==> config.mk <==
export PLATFORM = asap7
export DESIGN_NAME = uart_rx_fifo_flat
export DESIGN_NICKNAME = d
export VERILOG_FILES = /design/src/rtl/uart_rx_fifo_if.sv /design/src/rtl/uart_rx_fifo.sv /design/src/flat_wrapper.sv
export SDC_FILE = /design/constraint.sdc
export NUM_CORES = 1
export LEC_CHECK = 0
export ABC_CLOCK_PERIOD_IN_PS = 440
export BUFFER_PORTS_ARGS = -buffer_cell BUFx4_ASAP7_75t_R
export CORE_ASPECT_RATIO = 1.4
export CORE_MARGIN = 0.5
export CORE_UTILIZATION = 50
export CORNER = TC
export DETAILED_ROUTE_END_ITERATION = 8
export HOLD_SLACK_MARGIN = 2.0
export PLACE_DENSITY = 0.75
export SLEW_MARGIN = 20
export SYNTH_ARGS = -nofsm -noshare
export SYNTH_HDL_FRONTEND = slang
export SYNTH_SLANG_ARGS = --single-unit
==> constraint.sdc <==
# times in ps, capacitances in fF
create_clock -name clk -period 440 [get_ports clk]
set_clock_uncertainty 15 [all_clocks]
set_input_delay 22 -clock clk [delete_from_list [all_inputs] [get_ports clk]]
set_output_delay 22 -clock clk [all_outputs]
set_load 1 [all_outputs]
==> src/rtl/uart_rx_fifo_if.sv <==
// uart_rx_fifo_if: bus-side bundle for the UART receiver.
// The slave modport is the receiver itself; the master modport is whoever
// drives the serial line and services the receive FIFO.
`timescale 1ns/1ps
interface uart_rx_fifo_if #(
    parameter int DATA_BITS  = 8,
    parameter int FIFO_DEPTH = 4
);
    logic                               rx;
    logic                               stb;
    logic                               err_clr;
    logic [DATA_BITS-1:0]               data;
    logic                               valid;
    logic [$clog2(FIFO_DEPTH+1)-1:0]    level;
    logic                               frame_err;
    logic                               parity_err;
    logic                               overrun;
    logic                               irq;

    modport slave (
        input  rx, stb, err_clr,
        output data, valid, level, frame_err, parity_err, overrun, irq
    );

    modport master (
        output rx, stb, err_clr,
        input  data, valid, level, frame_err, parity_err, overrun, irq
    );
endinterface

==> src/rtl/uart_rx_fifo.sv <==
// uart_rx_fifo: UART receiver with start-bit glitch rejection, optional
// parity, stop-bit check, sticky error flags and a show-ahead receive FIFO.
// Optional feature macro: UART_RX_SYNC_EN adds a two-flop synchroniser
// (reset to idle-high) in front of the rx pin; without it rx must already
// be synchronous to clk.
`timescale 1ns/1ps
module uart_rx_fifo #(
    parameter int TICKS_PER_BAUD = 434,
    parameter int DATA_BITS      = 8,
    parameter int PARITY         = 0,
    parameter int FIFO_DEPTH     = 4
) (
    input  logic           clk,
    input  logic           rst,
    uart_rx_fifo_if.slave  bus
);
    localparam int CW = $clog2(TICKS_PER_BAUD);
    localparam logic [CW-1:0] HALF = CW'(TICKS_PER_BAUD / 2);
    localparam logic [CW-1:0] LAST = CW'(TICKS_PER_BAUD - 1);
    localparam int BW = $clog2(DATA_BITS + 1);
    localparam logic [BW-1:0] LAST_BIT = BW'(DATA_BITS - 1);
    localparam int AW = $clog2(FIFO_DEPTH);
    localparam int LW = $clog2(FIFO_DEPTH + 1);

    typedef enum logic [2:0] {S_IDLE, S_START, S_DATA, S_PARITY, S_STOP} state_t;

    logic rx_s;

`ifdef UART_RX_SYNC_EN
    logic [1:0] sync_q;

    // Two-flop synchroniser; resets to the idle (high) line level
    always_ff @(posedge clk or posedge rst) begin
        if (rst) sync_q <= 2'b11;
        else     sync_q <= {sync_q[0], bus.rx};
    end
    assign rx_s = sync_q[1];
`else
    assign rx_s = bus.rx;
`endif

    state_t               state_q, state_d;
    logic [CW-1:0]        cnt_q, cnt_d;
    logic [BW-1:0]        bit_q, bit_d;
    logic [DATA_BITS-1:0] shift_q, shift_d;
    logic                 par_q, par_d;
    logic                 mid, par_bad, push_req, frame_set, parity_set;

    assign mid = (cnt_q == HALF);

    // XOR over data and parity bit: odd parity wants 1, even parity wants 0
    assign par_bad = (PARITY == 1) ? ~(^shift_q ^ par_q) :
                     (PARITY == 2) ?  (^shift_q ^ par_q) : 1'b0;

    // Receiver state register
    always_ff @(posedge clk or posedge rst) begin
        if (rst) begin
            state_q <= S_IDLE;
            cnt_q   <= '0;
            bit_q   <= '0;
            shift_q <= '0;
            par_q   <= 1'b0;
        end else begin
            state_q <= state_d;
            cnt_q   <= cnt_d;
            bit_q   <= bit_d;
            shift_q <= shift_d;
            par_q   <= par_d;
        end
    end

    // Frame sequencing: every bit is sampled at the same mid-bit count,
    // the bit counter free-runs and wraps at each bit boundary
    always_comb begin
        state_d    = state_q;
        cnt_d      = (cnt_q == LAST) ? '0 : cnt_q + CW'(1);
        bit_d      = bit_q;
        shift_d    = shift_q;
        par_d      = par_q;
        push_req   = 1'b0;
        frame_set  = 1'b0;
        parity_set = 1'b0;
        case (state_q)
            S_IDLE: begin
                cnt_d = '0;
                bit_d = '0;
                if (!rx_s) state_d = S_START;
            end
            S_START: begin
                if (mid) begin
                    // A start bit that is high again at mid-bit was a glitch
                    state_d = rx_s ? S_IDLE : S_DATA;
                end
            end
            S_DATA: begin
                if (mid) begin
                    shift_d = {rx_s, shift_q[DATA_BITS-1:1]};
                    bit_d   = bit_q + BW'(1);
                    if (bit_q == LAST_BIT) state_d = (PARITY != 0) ? S_PARITY : S_STOP;
                end
            end
            S_PARITY: begin
                if (mid) begin
                    par_d   = rx_s;
                    state_d = S_STOP;
                end
            end
            S_STOP: begin
                if (mid) begin
                    // Back to IDLE at mid-stop so the next start bit is seen early
                    state_d    = S_IDLE;
                    frame_set  = ~rx_s;
                    parity_set = par_bad;
                    push_req   = rx_s & ~par_bad;
                end
            end
            default: state_d = S_IDLE;
        endcase
    end

    logic [DATA_BITS-1:0] mem_q [FIFO_DEPTH];
    logic [AW:0]          wr_q, wr_d, rd_q, rd_d;
    logic [LW-1:0]        level_q, level_d;
    logic                 valid_q, valid_d, irq_q, irq_d;
    logic                 frame_q, frame_d, parity_q, parity_d, overrun_q, overrun_d;
    logic                 full, pop, push;

    assign full = (wr_q[AW] != rd_q[AW]) && (wr_q[AW-1:0] == rd_q[AW-1:0]);
    assign pop  = bus.stb & valid_q;
    // A simultaneous pop frees the slot, so a push into a full FIFO still lands
    assign push = push_req & (~full | pop);

    // FIFO pointers, occupancy and sticky flags (set wins over err_clr)
    always_comb begin
        wr_d      = push ? wr_q + (AW+1)'(1) : wr_q;
        rd_d      = pop  ? rd_q + (AW+1)'(1) : rd_q;
        level_d   = LW'(wr_d - rd_d);
        valid_d   = (wr_d != rd_d);
        frame_d   = (frame_q   & ~bus.err_clr) | frame_set;
        parity_d  = (parity_q  & ~bus.err_clr) | parity_set;
        overrun_d = (overrun_q & ~bus.err_clr) | (push_req & full & ~pop);
        irq_d     = valid_d | frame_d | parity_d | overrun_d;
    end

    // Status registers; all outputs come from here or from the FIFO storage
    always_ff @(posedge clk or posedge rst) begin
        if (rst) begin
            wr_q      <= '0;
            rd_q      <= '0;
            level_q   <= '0;
            valid_q   <= 1'b0;
            frame_q   <= 1'b0;
            parity_q  <= 1'b0;
            overrun_q <= 1'b0;
            irq_q     <= 1'b0;
        end else begin
            wr_q      <= wr_d;
            rd_q      <= rd_d;
            level_q   <= level_d;
            valid_q   <= valid_d;
            frame_q   <= frame_d;
            parity_q  <= parity_d;
            overrun_q <= overrun_d;
            irq_q     <= irq_d;
        end
    end

    // FIFO storage, cleared on reset so the head reads 0 while empty
    always_ff @(posedge clk or posedge rst) begin
        if (rst) begin
            for (int i = 0; i < FIFO_DEPTH; i++) mem_q[i] <= '0;
        end else if (push) begin
            mem_q[wr_q[AW-1:0]] <= shift_q;
        end
    end

    assign bus.data       = mem_q[rd_q[AW-1:0]];
    assign bus.valid      = valid_q;
    assign bus.level      = level_q;
    assign bus.frame_err  = frame_q;
    assign bus.parity_err = parity_q;
    assign bus.overrun    = overrun_q;
    assign bus.irq        = irq_q;
endmodule

==> src/flat_wrapper.sv <==
// flat-port wrapper written by rule: the top's interface ports become plain ports
module uart_rx_fifo_flat 
#(
    parameter int TICKS_PER_BAUD = 434,
    parameter int DATA_BITS      = 8,
    parameter int PARITY         = 0,
    parameter int FIFO_DEPTH     = 4
)
  (clk, rst, bus_rx, bus_stb, bus_err_clr, bus_data, bus_valid, bus_level, bus_frame_err, bus_parity_err, bus_overrun, bus_irq);
  uart_rx_fifo_if #(.DATA_BITS(DATA_BITS), .FIFO_DEPTH(FIFO_DEPTH)) bus_i ();
  input  logic clk;
  input  logic rst;
  input wire logic [$bits(bus_i.rx)-1:0] bus_rx;
  input wire logic [$bits(bus_i.stb)-1:0] bus_stb;
  input wire logic [$bits(bus_i.err_clr)-1:0] bus_err_clr;
  output wire logic [$bits(bus_i.data)-1:0] bus_data;
  output wire logic [$bits(bus_i.valid)-1:0] bus_valid;
  output wire logic [$bits(bus_i.level)-1:0] bus_level;
  output wire logic [$bits(bus_i.frame_err)-1:0] bus_frame_err;
  output wire logic [$bits(bus_i.parity_err)-1:0] bus_parity_err;
  output wire logic [$bits(bus_i.overrun)-1:0] bus_overrun;
  output wire logic [$bits(bus_i.irq)-1:0] bus_irq;
  assign bus_i.rx = bus_rx;
  assign bus_i.stb = bus_stb;
  assign bus_i.err_clr = bus_err_clr;
  assign bus_data = bus_i.data;
  assign bus_valid = bus_i.valid;
  assign bus_level = bus_i.level;
  assign bus_frame_err = bus_i.frame_err;
  assign bus_parity_err = bus_i.parity_err;
  assign bus_overrun = bus_i.overrun;
  assign bus_irq = bus_i.irq;
  uart_rx_fifo #(.TICKS_PER_BAUD(TICKS_PER_BAUD), .DATA_BITS(DATA_BITS), .PARITY(PARITY), .FIFO_DEPTH(FIFO_DEPTH)) u_core (.clk(clk), .rst(rst), .bus(bus_i));
endmodule
Word-level counts from Yosys, hierarchy flattened
Index checks and enable logic that the tools add are counted.
- register bits after elaboration: 70
- bits in latches: 0
- bits in writable memories: 0
- ROM bits: 0
- input port bits: 5
- output and inout port bits: 16
- logic and storage cells: 90
- memories kept: 0
- $add $sub $neg: 5
- multipliers: 0
- div/mod/pow operators: 0
- order comparisons: 3
- equal/unequal tests: 16
- shift-type cells: 0
- mux-type cells: 24
- bitwise operators: 19
- reduce and logical (&&, ||, !) cells: 7
- operators with widths (operator ; count):
    bitwise mux 32 bit ; 1
    2-to-1 mux 3 bit ; 8
    2-to-1 mux 8 bit ; 3
    2-to-1 mux 9 bit ; 2
    binary-select mux 8 bit (select 2 bit) ; 1
    demux 8 bit (select 2 bit) ; 1
    one-hot mux 3 bit (5 select lines) ; 1
    inequality test 2 x 1 -> 1 bit, second input constant ; 5
    adder 9 x 1 -> 9 bit, second input constant ; 1
    equality test 9 x 8 -> 1 bit, second input constant ; 1
    equality test 9 bit, second input constant ; 1
    one-hot mux 4 bit (2 select lines) ; 1
    bitwise AND 1 bit ; 7
    adder 3 x 1 -> 3 bit, second input constant ; 2
    equality test 3 x 2 -> 1 bit, second input constant ; 2
    >= comparator 3 bit, second input constant ; 2
    inverter 2 -> 3 bit ; 2
    OR 1 bit ; 6
    AND reduction 6 bit ; 1
    adder 4 x 1 -> 4 bit, second input constant ; 1
    equality test 4 x 3 -> 1 bit, second input constant ; 1
    2-to-1 mux 1 bit ; 4
    2-to-1 mux 4 bit ; 1
    inverter 1 bit ; 4
    other kinds (13) ; 15

Longest topological paths before layout
Gate-level depths: netlist (run 1).
- depth after elaboration: 10
- depth in mapped cells: 10
- depth with buffers taken out: 9

Worst setup path before layout (run 1)
Ideal clock, no wire load.
- path kind: reg2reg
- from: register u_core.rd_q[1]
- to: register u_core.level_q[2] (netlist: u_core.bus.level[2])
- setup time: 18.9 ps
- arrival: 316.8 ps
- data required time: 406.1 ps
- path slack: 89.3 ps
- cell stages (with the launch flop): 10
- path buffers: 2
- clock period less this slack: 350.7 ps
- path through: DFFASRHQNx1 BUFx4f XNOR2x2 AND4x2 NOR2x1 BUFx2 AO21x1 NAND2x1 FAx1 XOR2x2
- cells in the longest elaborated chain, start to end: 7
- elaborated cells between the ends (all ways): 9
- those cells by class: 2 x add/sub; 1 x eq/ne; 2 x mux; 3 x bitwise; 1 x reduce/logical
- RTL lines (item ; line ; text):
    start: declaration ; uart_rx_fifo.sv:122 ; logic [AW:0] wr_q, wr_d, rd_q, rd_d;
    start signal: assignment ; uart_rx_fifo.sv:158 ; rd_q <= rd_d;
    equality test 2 bit ; uart_rx_fifo.sv:128 ; assign full = (wr_q[AW] != rd_q[AW]) && (wr_q[AW-1:0] == rd_q[AW-1:0]);
    logical AND 1 bit ; uart_rx_fifo.sv:128 ;
    inverter 1 bit ; uart_rx_fifo.sv:131 ; assign push = push_req & (~full | pop);
    OR 1 bit ; uart_rx_fifo.sv:131 ;
    bitwise AND 1 bit ; uart_rx_fifo.sv:131 ;
    2-to-1 mux 3 bit ; uart_rx_fifo.sv:135 ; wr_d = push ? wr_q + (AW+1)'(1) : wr_q;
    subtractor 3 bit (*) ; uart_rx_fifo.sv:137 ; level_d = LW'(wr_d - rd_d);
    via u_core.level_d[2] ; uart_rx_fifo.sv:123 ; logic [LW-1:0] level_q, level_d;
    end signal: assignment ; uart_rx_fifo.sv:159 ; level_q <= level_d;
    end: declaration ; uart_rx_fifo.sv:123 ;
The timed path passes the listed nets; every way through them passes the cells marked *.
A chain may end at the register's enable or synchronous reset.

Worst setup path in the final report (run 1)
- from: register u_core.rd_q[0]
- to: register u_core.level_q[2] (netlist: u_core.bus.level[2])
The elaborated chain is that of the path after synthesis.

==> run_results.csv, run 1 <==
group,metric,value,unit
route,ant_nets,0,
clock_network,post-cts-setup-buffer-count,0,
sta,slew_violations,0,
placement,portBuffers,20,
clock_network,cts_buffer_depth,2,
synthesis,yosys.area_share.simple,21.1,%
pwr,seqPwrFrac,34.0,%
synthesis,postSynthCellCount,366,
synthesis,synth_xor_area_share,4.52,%
placement,gp_congestion,0.557,
clock_network,cts.sinks,70,
critical_path,crit_family,"simple AND/OR/NAND/NOR gates",
critical_path,crit_path_cell_trace,"XNOR2x2, AND4x2, NOR2x1, AO21x1, NAND2x1, FAx1, XOR2x2",
cells_and_area,fin_util,58.8,%
route,drc_errors,0,
global_route,grtUsageTotal,8.91,%
critical_path,crit_buf_inv,0,
clock_network,clk_pin_slew,21,ps
placement,post-place-cells,525,
route,avgViaCountPerCell,6.13,
route,vias,3364,
cells_and_area,drive_gt1_share,27.2,%
pwr,p_sw_share,33.7,%
synthesis,synthAdderAreaFrac,0.384,%
global_route,grt_pass1_wl,1.47,mm
sta,hold_viol_final,0,
synthesis,ys_seq_area_share,49.9,%
floorplanning,die_area,128,µm²
global_route,grtUsagem4,1.65,%
sta,setup_tns,0,ps
global_route,grt_use_m2,18.6,%
cells_and_area,nets,460,
pwr,power.switching,0.177,mW
critical_path,crit_type,"flip-flop to flip-flop",
critical_path,rrSetupSlack,56,ps
critical_path,worst_path_largest_cell_delay,99,ps
run,max-cap-violations,0,
cells_and_area,area_growth,16.0,%
synthesis,synth_compound_area_share,16.3,%
sta,setup_viol,0,
floorplanning,dieHeight,13.2,µm
floorplanning,coreArea,105,µm²
clock_network,cts-root-buf,"BUFx4",
pwr,p_int,0.349,mW
critical_path,critPathCaptureType,"flip-flop",
clock_network,insertion_delay,62,ps
placement,dp_hpwl,644,µm
synthesis,synth_comb_area_leader,"simple AND/OR/NAND/NOR gates",
floorplanning,rows,45,
pwr,clock_power_share,25.3,%
clock_network,htreeDepth,3,
pwr,peakVddDrop,2310,µV
sta,fmax,2.60,GHz
sta,fin_crit,384,ps
cells_and_area,n_fill_cell,572,
critical_path,worstPathRequired,470,ps
min_path,hold_path.class,"input port to flip-flop",
cells_and_area,instances_no_fill,549,
sta,tightest_slew,144,ps
critical_path,critical_path.startpoint_type,"flip-flop",
synthesis,syn_area,53.2,µm²
synthesis,synth_seq_cells,70,
route,wl_m2,314,µm
global_route,grt_overflow,0,
pwr,leakagePower,44.8,nW
floorplanning,dieWidth,9.72,µm
critical_path,slowest_stage,"DFFASRHQNx1",
global_route,grt_pass1_vias,3210,
route,first_pass_iters,3,
floorplanning,start_util,50.7,%
sta,hold_ws,5.55,ps
route,drt_iter0_drc,38,
cells_and_area,num_antenna_cells,0,
synthesis,syn_avg_cell_area,0.145,µm²
pwr,cellPowerDensity,8530,nW/µm²
clock_network,cts_buffers,9,
route,m4WireLength,50,µm
synthesis,ys_types,28,
cells_and_area,design_area,61.7,µm²
sta,period_share,87.3,%
critical_path,critPathArrivalTime,415,ps
pwr,pwr-share-comb,40.7,%
route,wl_per_cell,1.59,µm
route,m3WireLength,483,µm
floorplanning,pin_count,21,
global_route,grt_util_m3,19.4,%
synthesis,ys_warn_count,1,
critical_path,cp_max_fo,11,
sta,relSlewSlack,55.0,%
route,drt-total-wl,872,µm
global_route,grt_max_degree,40,
global_route,grt_most_used_layer,"M3",
sta,rsz0062_at_grt,"no",
clock_network,cts_tree,"done",
run_status,outcome,"finished clean",
placement,placed_cell_area,59.3,µm²
==> sequential cells by signal, indices dropped and copies added, names as in the netlist <==
| register | count |
|---|---|
| u_core.bus.overrun | 1 |
| u_core.rd_q | 3 |
| u_core.bus.frame_err | 1 |
| u_core.bus.parity_err | 1 |
| u_core.cnt_q | 9 |
| u_core.mem_q | 32 |
| u_core.state_q | 3 |
| u_core.bus.irq | 1 |
| u_core.bus.level | 3 |
| u_core.bit_q | 4 |
| u_core.bus.valid | 1 |
| u_core.shift_q | 8 |
| u_core.wr_q | 3 |
==> path summary, 6_finish.rpt <==
| kind | start | endpoint | depth (start not counted) |
|---|---|---|---|
| worst min-delay path | bus_rx | u_core.bus.frame_err$_DFF_PP0_ | 4 |
| max in group asynchronous | rst | u_core.mem_q[8]$_DFFE_PP0P_ | 5 |
| worst max-delay path | u_core.rd_q[0]$_DFF_PP0_ | u_core.bus.level[2]$_DFF_PP0_ | 7 |
| worst max register to register | u_core.rd_q[0]$_DFF_PP0_ | u_core.bus.level[2]$_DFF_PP0_ | 7 |
| min in group asynchronous | rst | u_core.cnt_q[6]$_DFF_PP0_ | 4 |
| worst min register to register | u_core.mem_q[23]$_DFFE_PP0P_ | u_core.mem_q[23]$_DFFE_PP0P_ | 1 |
==> cell usage after synthesis, drive strengths merged <==
library cell / n / area (µm²)
XNOR2: 10 / 1.60
XOR2: 5 / 0.802
OAI21: 3 / 0.350
OA211: 10 / 1.17
NOR2: 14 / 1.22
DFFASRHQN: 70 / 26.5
INV: 48 / 2.10
AND3: 20 / 1.75
NAND2: 37 / 3.30
FA: 1 / 0.204
BUF: 25 / 2.00
OR2: 6 / 0.525
NOR3: 1 / 0.160
AO21: 21 / 1.84
OR3: 12 / 1.05
OA21: 21 / 2.14
AO32: 2 / 0.233
OR5: 4 / 0.467
TIEHI: 1 / 0.0437
AND4: 3 / 0.321
OR4: 6 / 0.612
AND2: 21 / 1.84
AOI21: 25 / 2.92
==> area by class of cell <==
cell class,count,area (µm²),area share [%]
well taps,90,2.62,4.25
flip-flops and latches,70,26.5,43.0
tie cells,70,3.06,4.96
repair buffers,33,3.06,4.96
clock inverters,2,0.146,0.236
clock buffers,14,1.65,2.67
multi-input cells,222,22.5,36.5
inverters,48,2.11,3.43
==> metal layers <==
layer,up-vias,part of all wire [%]
M1,1290,-
M6,0,0
M5,0,2.8
M2,1902,36
M4,29,5.7
M3,143,55
M7,-,0
==> worst register-to-register path: cells and delay by family (launching register included) <==
family | cells | stage delay (ps)
XOR/XNOR | 2 | 79
AO/OA/AOI/OAI | 1 | 42
adder cells (fa/ha/maj) | 1 | 21
flip-flops | 1 | 99
AND/OR/NAND/NOR | 3 | 112
==> per-stage QoR <==
step / power [mW] / setup slack, ps
after floorplan: 0.346 / 89.3
after global placement: 0.395 / 66.4
after detailed placement: 0.397 / 61.6
after CTS: 0.529 / 56.9
after global routing: 0.546 / 42.3
final: 0.526 / 55.8
==> kinds of logic (layout without fill, tap and decap cells) <==
logic type | count (synthesis) | count (layout)
buf+inv | 73 | 97
xor+xnor | 15 | 15
flops | 70 | 70
compound gates | 82 | 82
fa+ha+maj | 1 | 1
simple gates | 124 | 124
other cells | 1 | 70
==> cells in the final DEF (no fill, tap or decap), types with 10 or more instances in the layout <==
cell,n
XNOR2x2,10
OA211x2,10
NAND2x1,36
OA21x2,21
INVx1,47
AND3x1,20
TIEHIx1,70
OR3x1,12
AND2x2,21
BUFx2,10
AO21x1,21
BUFx4,29
DFFASRHQNx1,70
AOI21x1,25
NOR2x1,14
==> power by group through the flow <==
stage / Combinational [mW] / Clock (mW) / Sequential (mW)
detailed placement: 0.213 / 0 / 0.184
floorplan: 0.170 / 0 / 0.176
global placement: 0.212 / 0 / 0.183
global route: 0.225 / 0.140 / 0.181
finish: 0.214 / 0.133 / 0.179
CTS: 0.215 / 0.135 / 0.179
==> timing repair <==
item,4_1_cts,5_1_grt
hold endpoints to repair,38,0
hold buffers,8,0
gates resized for setup,0,0
Power figures use the tool's default switching activity.
==> run 2, diff against run 1 <==
--- a/config.mk
+++ b/config.mk
@@ -9,11 +9,11 @@
 export BUFFER_PORTS_ARGS = -buffer_cell BUFx4_ASAP7_75t_R
 export CORE_ASPECT_RATIO = 1.4
 export CORE_MARGIN = 0.5
-export CORE_UTILIZATION = 50
+export CORE_UTILIZATION = 47
 export CORNER = TC
 export DETAILED_ROUTE_END_ITERATION = 8
 export HOLD_SLACK_MARGIN = 2.0
-export PLACE_DENSITY = 0.75
+export PLACE_DENSITY = 0.72
 export SLEW_MARGIN = 20
 export SYNTH_ARGS = -nofsm -noshare
 export SYNTH_HDL_FRONTEND = slang
==> run 2 against run 1 <==
  * Sequential share of layout area increased by 0.15 points
  * Cell count did not move
  * Power decreased by 1.4%
  * The run now ends with hold timing unresolved
  * Non-clock buffer count fell by 2
  * Die area rose by 5.8%
  * Setup slack improved by 2.0 ps
  * Largest cell class unchanged
==> run_results.csv, run 2 (synthesis gave the netlist of run 1 again) <==
group,metric,value,unit
run,max-cap-violations,0,
clock_network,cts_resized,0,
pwr,leakagePower,44.4,nW
pwr,clock_power_share,24.1,%
run_status,outcome,"finished with violations",
sta,period_share,86.9,%
global_route,grt_max_degree,71,
placement,portBuffers,20,
critical_path,critPathCaptureType,"flip-flop",
global_route,grt_pass1_vias,3182,
pwr,power.switching,0.175,mW
cells_and_area,num_antenna_cells,0,
route,wl_per_cell,1.64,µm
sta,relSlewSlack,10.1,%
floorplanning,dieHeight,13.6,µm
cells_and_area,area_growth,15.6,%
route,ant_nets,0,
route,avgViaCountPerCell,6.06,
critical_path,crit_type,"flip-flop to flip-flop",
sta,tightest_slew,288,ps
clock_network,htreeDepth,3,
pwr,peakVddDrop,2700,µV
cells_and_area,final_cell_mix,"70 x DFFASRHQNx1, 70 x TIEHIx1, 47 x INVx1, 36 x NAND2x1, 29 x BUFx4",
clock_network,insertion_delay,63,ps
critical_path,critical_path.startpoint_type,"flip-flop",
critical_path,critPathArrivalTime,413,ps
sta,fin_crit,382,ps
floorplanning,rows,46,
cells_and_area,largestRegisters,"u_core.mem_q (32), u_core.cnt_q (9), u_core.shift_q (8)",
route,drt_iter0_drc,65,
cells_and_area,largest_reg_flops,32,
min_path,hold_path.class,"input port to asynchronous set/reset pin",
clock_network,cts_buffer_depth,2,
floorplanning,dieWidth,9.99,µm
pwr,finalPower,0.519,mW
cells_and_area,nets,458,
placement,placed_cell_area,59.4,µm²
pwr,pwr-share-comb,41.5,%
clock_network,cts-root-buf,"BUFx4",
cells_and_area,drive_gt1_share,26.9,%
placement,dp_hpwl,651,µm
clock_network,clk_pin_slew,20,ps
clock_network,cts_buffers,9,
clock_network,cts.sinks,70,
route,drt-total-wl,898,µm
floorplanning,coreArea,111,µm²
critical_path,cp_max_fo,11,
sta,slew_violations,0,
placement,place_ws,62.6,ps
sta,setup_viol,0,
pwr,seqPwrFrac,34.4,%
pwr,cellPowerDensity,8440,nW/µm²
global_route,grt_pass1_wl,1.51,mm
cells_and_area,top_register,"u_core.mem_q",
sta,rsz0062_at_grt,"no",
global_route,grt_overflow,0,
sta,setup_ws,57.8,ps
global_route,grtUsageTotal,9.03,%
route,first_pass_iters,4,
sta,hold_ws,-13.1,ps
pwr,p_int,0.344,mW
sta,fmax,2.62,GHz
floorplanning,pin_count,21,
run_status,violations,"hold timing",
floorplanning,start_util,48.0,%
floorplanning,die_area,136,µm²
sta,hold_viol_final,5,
clock_network,post-cts-setup-buffer-count,0,
placement,gp_congestion,0.541,
cells_and_area,design_area,61.5,µm²
clock_network,cts_tree,"done",
route,vias,3327,
critical_path,worstPathRequired,471,ps
route,drc_errors,0,
pwr,p_sw_share,33.7,%
clock_network,cts.hold.buffers_added,6,
sta,setup_tns,0,ps
run 2: cell count changes in the layout (fill, tap and decap cells not counted), sizes merged:
cell  delta
INV      -2
run 2: power groups by stage:
stage	Sequential [mW]	Clock, mW	Combinational, mW
after floorplan	0.176	0	0.170
after global placement	0.182	0	0.214
after detailed placement	0.183	0	0.215
after CTS	0.179	0.127	0.216
after global routing	0.180	0.133	0.226
final	0.179	0.125	0.215
run 2: area by class of cell:
class | instances | area [µm²]
tie cells | 70 | 3.06
multi-input cells | 222 | 22.5
repair buffers | 31 | 2.92
inverters | 48 | 2.11
fillers | 586 | 49.2
well taps | 92 | 2.68
flip-flops and latches | 70 | 26.5
clock buffers | 16 | 1.66
run 2: stage by stage:
stage	cells	utilization (%)
final	549	55.5
after global routing	549	55.5
after CTS	549	55.5
after global placement	527	53.6
after detailed placement	527	53.6
after floorplan	435	-
run 2: per-layer routing:
| metal | GRT usage [%] | vias to the layer above | part of all wire, % | wire length (µm) |
|---|---|---|---|---|
| M5 | 2.49 | 0 | 1.9 | 17 |
| M7 | 0 | - | 0 | 0 |
| M3 | 19.4 | 128 | 56 | 505 |
| M6 | 0 | 0 | 0 | 0 |
| M4 | 2.88 | 22 | 6.0 | 54 |
| M1 | - | 1286 | - | - |
| M2 | 19.1 | 1891 | 36 | 319 |
run 2: final timing paths:
check,end,cells past startpoint,start,slack (ps)
min reg2reg,u_core.mem_q[18]$_DFFE_PP0P_,1,u_core.mem_q[18]$_DFFE_PP0P_,45
min in group clk,u_core.bus.frame_err$_DFF_PP0_,4,bus_rx,6
max reg2reg,u_core.bus.level[2]$_DFF_PP0_,7,u_core.rd_q[0]$_DFF_PP0_,58
max,u_core.bus.level[2]$_DFF_PP0_,7,u_core.rd_q[0]$_DFF_PP0_,58
max in group asynchronous,u_core.mem_q[29]$_DFFE_PP0P_,3,rst,334
min,u_core.bit_q[2]$_DFFE_PP0P_,3,rst,-13
run 2: critical path: stages (launching register included):
cell         delay, ps
DFFASRHQNx1         96
XNOR2x2             41
AND4x2              49
NOR2x1              43
AO21x1              41
NAND2x1             21
FAx1                22
XOR2x2              37
==> run 3, diff against run 2 <==
--- a/config.mk
+++ b/config.mk
@@ -5,6 +5,7 @@
 export SDC_FILE = /design/constraint.sdc
 export NUM_CORES = 1
 export LEC_CHECK = 0
+export ABC_AREA = 1
 export ABC_CLOCK_PERIOD_IN_PS = 440
 export BUFFER_PORTS_ARGS = -buffer_cell BUFx4_ASAP7_75t_R
 export CORE_ASPECT_RATIO = 1.4
==> run 3 against run 2 <==
  * The run now ends clean
  * Largest cell class unchanged
  * Sequential cell count stayed put
  * Highest routed layer unchanged
  * Largest power group unchanged
  * Worst hold slack better by 17 ps
  * Via count is 11% higher
==> run_results.csv, run 3 <==
group,metric,value,unit
placement,portBuffers,20,
cells_and_area,largest_reg_flops,32,
clock_network,cts.sinks,70,
critical_path,r2r_cells,10,
pwr,finalPower,0.524,mW
placement,dp_hpwl,698,µm
cells_and_area,multi_input_area,26.4,µm²
pwr,power.switching,0.184,mW
route,first_pass_iters,3,
cells_and_area,fin_util,55.8,%
sta,setup_tns,0,ps
route,vias,3695,
critical_path,timing.rr.start,"u_core.state_q[1]$_DFFE_PP0P_",
synthesis,dominantRegCellSynth,"DFFASRHQNx1",
sta,period_share,83.8,%
pwr,clock_power_share,28.0,%
pwr,pwr-share-comb,41.9,%
critical_path,slowest_stage,"DFFASRHQNx1",
sta,rsz0062_at_grt,"no",
synthesis,async_flop_share,100,%
synthesis,synth_seq_cells,70,
cells_and_area,largestRegisters,"u_core.mem_q (32), u_core.cnt_q (9), u_core.shift_q (8)",
sta,tightest_slew,189,ps
clock_network,htreeDepth,3,
pwr,seqPwrFrac,30.1,%
synthesis,ys_types,34,
synthesis,syn_area,57.2,µm²
synthesis,synth_comb_area_leader,"simple AND/OR/NAND/NOR gates",
clock_network,cts_buffers,9,
pwr,p_int,0.340,mW
pwr,peakVddDrop,2610,µV
synthesis,ys_warn_count,1,
synthesis,synth_compound_area_share,18.4,%
cells_and_area,top_register,"u_core.mem_q",
synthesis,yosys.area_share.simple,24.8,%
placement,gp_congestion,0.534,
synthesis,synth.top_cell.area_share,46.4,%
clock_network,cts_buffer_depth,2,
floorplanning,rows,48,
clock_network,clk_pin_slew,22,ps
critical_path,cpMostUsedCell,"NAND2x1",
min_path,hold_path_end,"u_core.rd_q[0]$_DFF_PP0_",
critical_path,critPathCaptureType,"flip-flop",
route,drt-total-wl,969,µm
floorplanning,die_area,145,µm²
clock_network,cts_tree,"done",
sta,hold_viol_final,0,
floorplanning,dieHeight,14.1,µm
cells_and_area,drive_gt1_share,17.5,%
clock_network,insertion_delay,63,ps
global_route,grtUsageTotal,9.03,%
critical_path,r2r_end,"u_core.bus.level[1]$_DFF_PP0_",
clock_network,cts-root-buf,"BUFx4",
critical_path,rrSetupSlack,71,ps
run_status,outcome,"finished clean",
critical_path,crit_path_cell_trace,"NAND2x1, NOR2x1, NAND2x1, NOR3x1, NAND2x1, NOR2x1, INVx1, NAND2x1, FAx1, INVx1",
clock_network,cts_resized,0,
pwr,cellPowerDensity,7840,nW/µm²
floorplanning,start_util,47.8,%
min_path,hp-start,"bus_stb",
sta,fmax,2.71,GHz
global_route,grt_pass1_wl,1.68,mm
synthesis,synth_common_cells,"70 x AO21x1, 70 x DFFASRHQNx1, 60 x INVx1",
critical_path,critPathArrivalTime,398,ps
route,drc_errors,0,
synthesis,synth_xor_area_share,2.55,%
global_route,grt_pass1_vias,3604,
floorplanning,pin_count,21,
synthesis,yosysTopAreaCell,"DFFASRHQNx1",
route,drt_iter0_drc,77,
cells_and_area,num_antenna_cells,0,
global_route,grt_max_degree,43,
clock_network,cts.hold.buffers_added,6,
min_path,hold_path_depth,3,
critical_path,worstPathRequired,469,ps
pwr,p_sw_share,35.1,%
floorplanning,dieWidth,10.3,µm
synthesis,synthTopCellsByArea,"DFFASRHQNx1 46%, AO21x1 11%, NOR2x1 7.8%",
synthesis,syn_avg_cell_area,0.141,µm²
cells_and_area,area_growth,16.7,%
cells_and_area,nets,510,
clock_network,post-cts-setup-buffer-count,0,
route,avgViaCountPerCell,6.11,
critical_path,cp_max_fo,5,
sta,relSlewSlack,41.0,%
cells_and_area,final_cell_mix,"70 x AO21x1, 70 x DFFASRHQNx1, 70 x TIEHIx1, 59 x INVx1, 51 x NOR2x1",
route,ant_nets,0,
sta,setup_viol,0,
critical_path,worst_path_largest_cell_delay,81,ps
global_route,grt_overflow,0,
sta,slew_violations,0,
pwr,leakagePower,48.1,nW
synthesis,ys_seq_area_share,46.4,%
critical_path,crit_type,"flip-flop to flip-flop",
min_path,hold_path.class,"input port to flip-flop",
sta,fin_crit,369,ps
synthesis,synthAdderAreaFrac,0.357,%
synthesis,postSynthCellCount,407,
cells_and_area,n_fill_cell,633,
floorplanning,coreArea,120,µm²
critical_path,critical_path.startpoint_type,"flip-flop",
run,max-cap-violations,0,
cells_and_area,seqCellArea,26.5,µm²
route,wl_per_cell,1.60,µm
-- run 3: worst max path at each step --
stage	startpoint	end	slack [ps]	cells past startpoint
after floorplan	u_core.state_q[0]$_DFFE_PP0P_	u_core.bus.level[1]$_DFF_PP0_	97	10
final	u_core.state_q[1]$_DFFE_PP0P_	u_core.bus.level[1]$_DFF_PP0_	71	10
after global placement	u_core.state_q[0]$_DFFE_PP0P_	u_core.bus.level[1]$_DFF_PP0_	82	10
after global routing	u_core.state_q[1]$_DFFE_PP0P_	u_core.bus.level[1]$_DFF_PP0_	55	10
after detailed placement	u_core.state_q[0]$_DFFE_PP0P_	u_core.bus.level[1]$_DFF_PP0_	73	10
after CTS	u_core.state_q[0]$_DFFE_PP0P_	u_core.bus.level[1]$_DFF_PP0_	71	10
-- run 3: logic make-up after synthesis --
kind of cell               count (synthesis)
and+or+nand+nor                          138
AOI/OAI and AO/OA                        109
buffers and inverters                     79
DFF                                       70
xor gates and xnor gates                   9
adders and majority gates                  1
other                                      1
-- run 3: power by group through the flow --
stage / combinational [mW] / sequential (mW) / clock (mW)
2_1_floorplan: 0.168 / 0.162 / 0
3_3_place_gp: 0.219 / 0.162 / 0
3_5_place_dp: 0.220 / 0.162 / 0
4_1_cts: 0.222 / 0.158 / 0.149
5_1_grt: 0.231 / 0.158 / 0.154
6_report: 0.219 / 0.158 / 0.147
-- run 3: final cells by class --
cell class | count | area share (%)
Tap cell | 96 | 4.19
Inverter | 64 | 4.32
Multi-Input combinational cell | 257 | 39.5
Timing Repair Buffer | 32 | 4.59
Clock buffer | 15 | 2.93
Sequential cell | 70 | 39.7
Tie cell | 70 | 4.59
Clock inverter | 1 | 0.109
-- run 3: critical path: cells and delay by family, from the launching register on --
kind                     cells  cell delay [ps]
adder cells (fa/ha/maj)      1               48
buffers and inverters        2               32
AND/OR/NAND/NOR              7              173
flip-flops                   1               81
-- run 3: metal layers --
metal	track usage, %	wire [µm]	up-vias
M2	17.7	316	2091
M1	-	-	1414
M4	1.86	59	31
M7	0	0	-
M5	2.56	22	0
M6	0	0	0
M3	21.3	572	159
-- run 3: stage by stage --
stage	hold WS, ps	instance area (µm²)	cells	worst slack (ps)
final	3.52	66.8	605	71.4
after global routing	2.83	66.8	605	55.2
after CTS	2.76	66.8	605	70.7
after detailed placement	31.2	64.3	583	73.0
after global placement	30.8	64.3	583	81.8
after floorplan	6.56	60.2	476	96.6
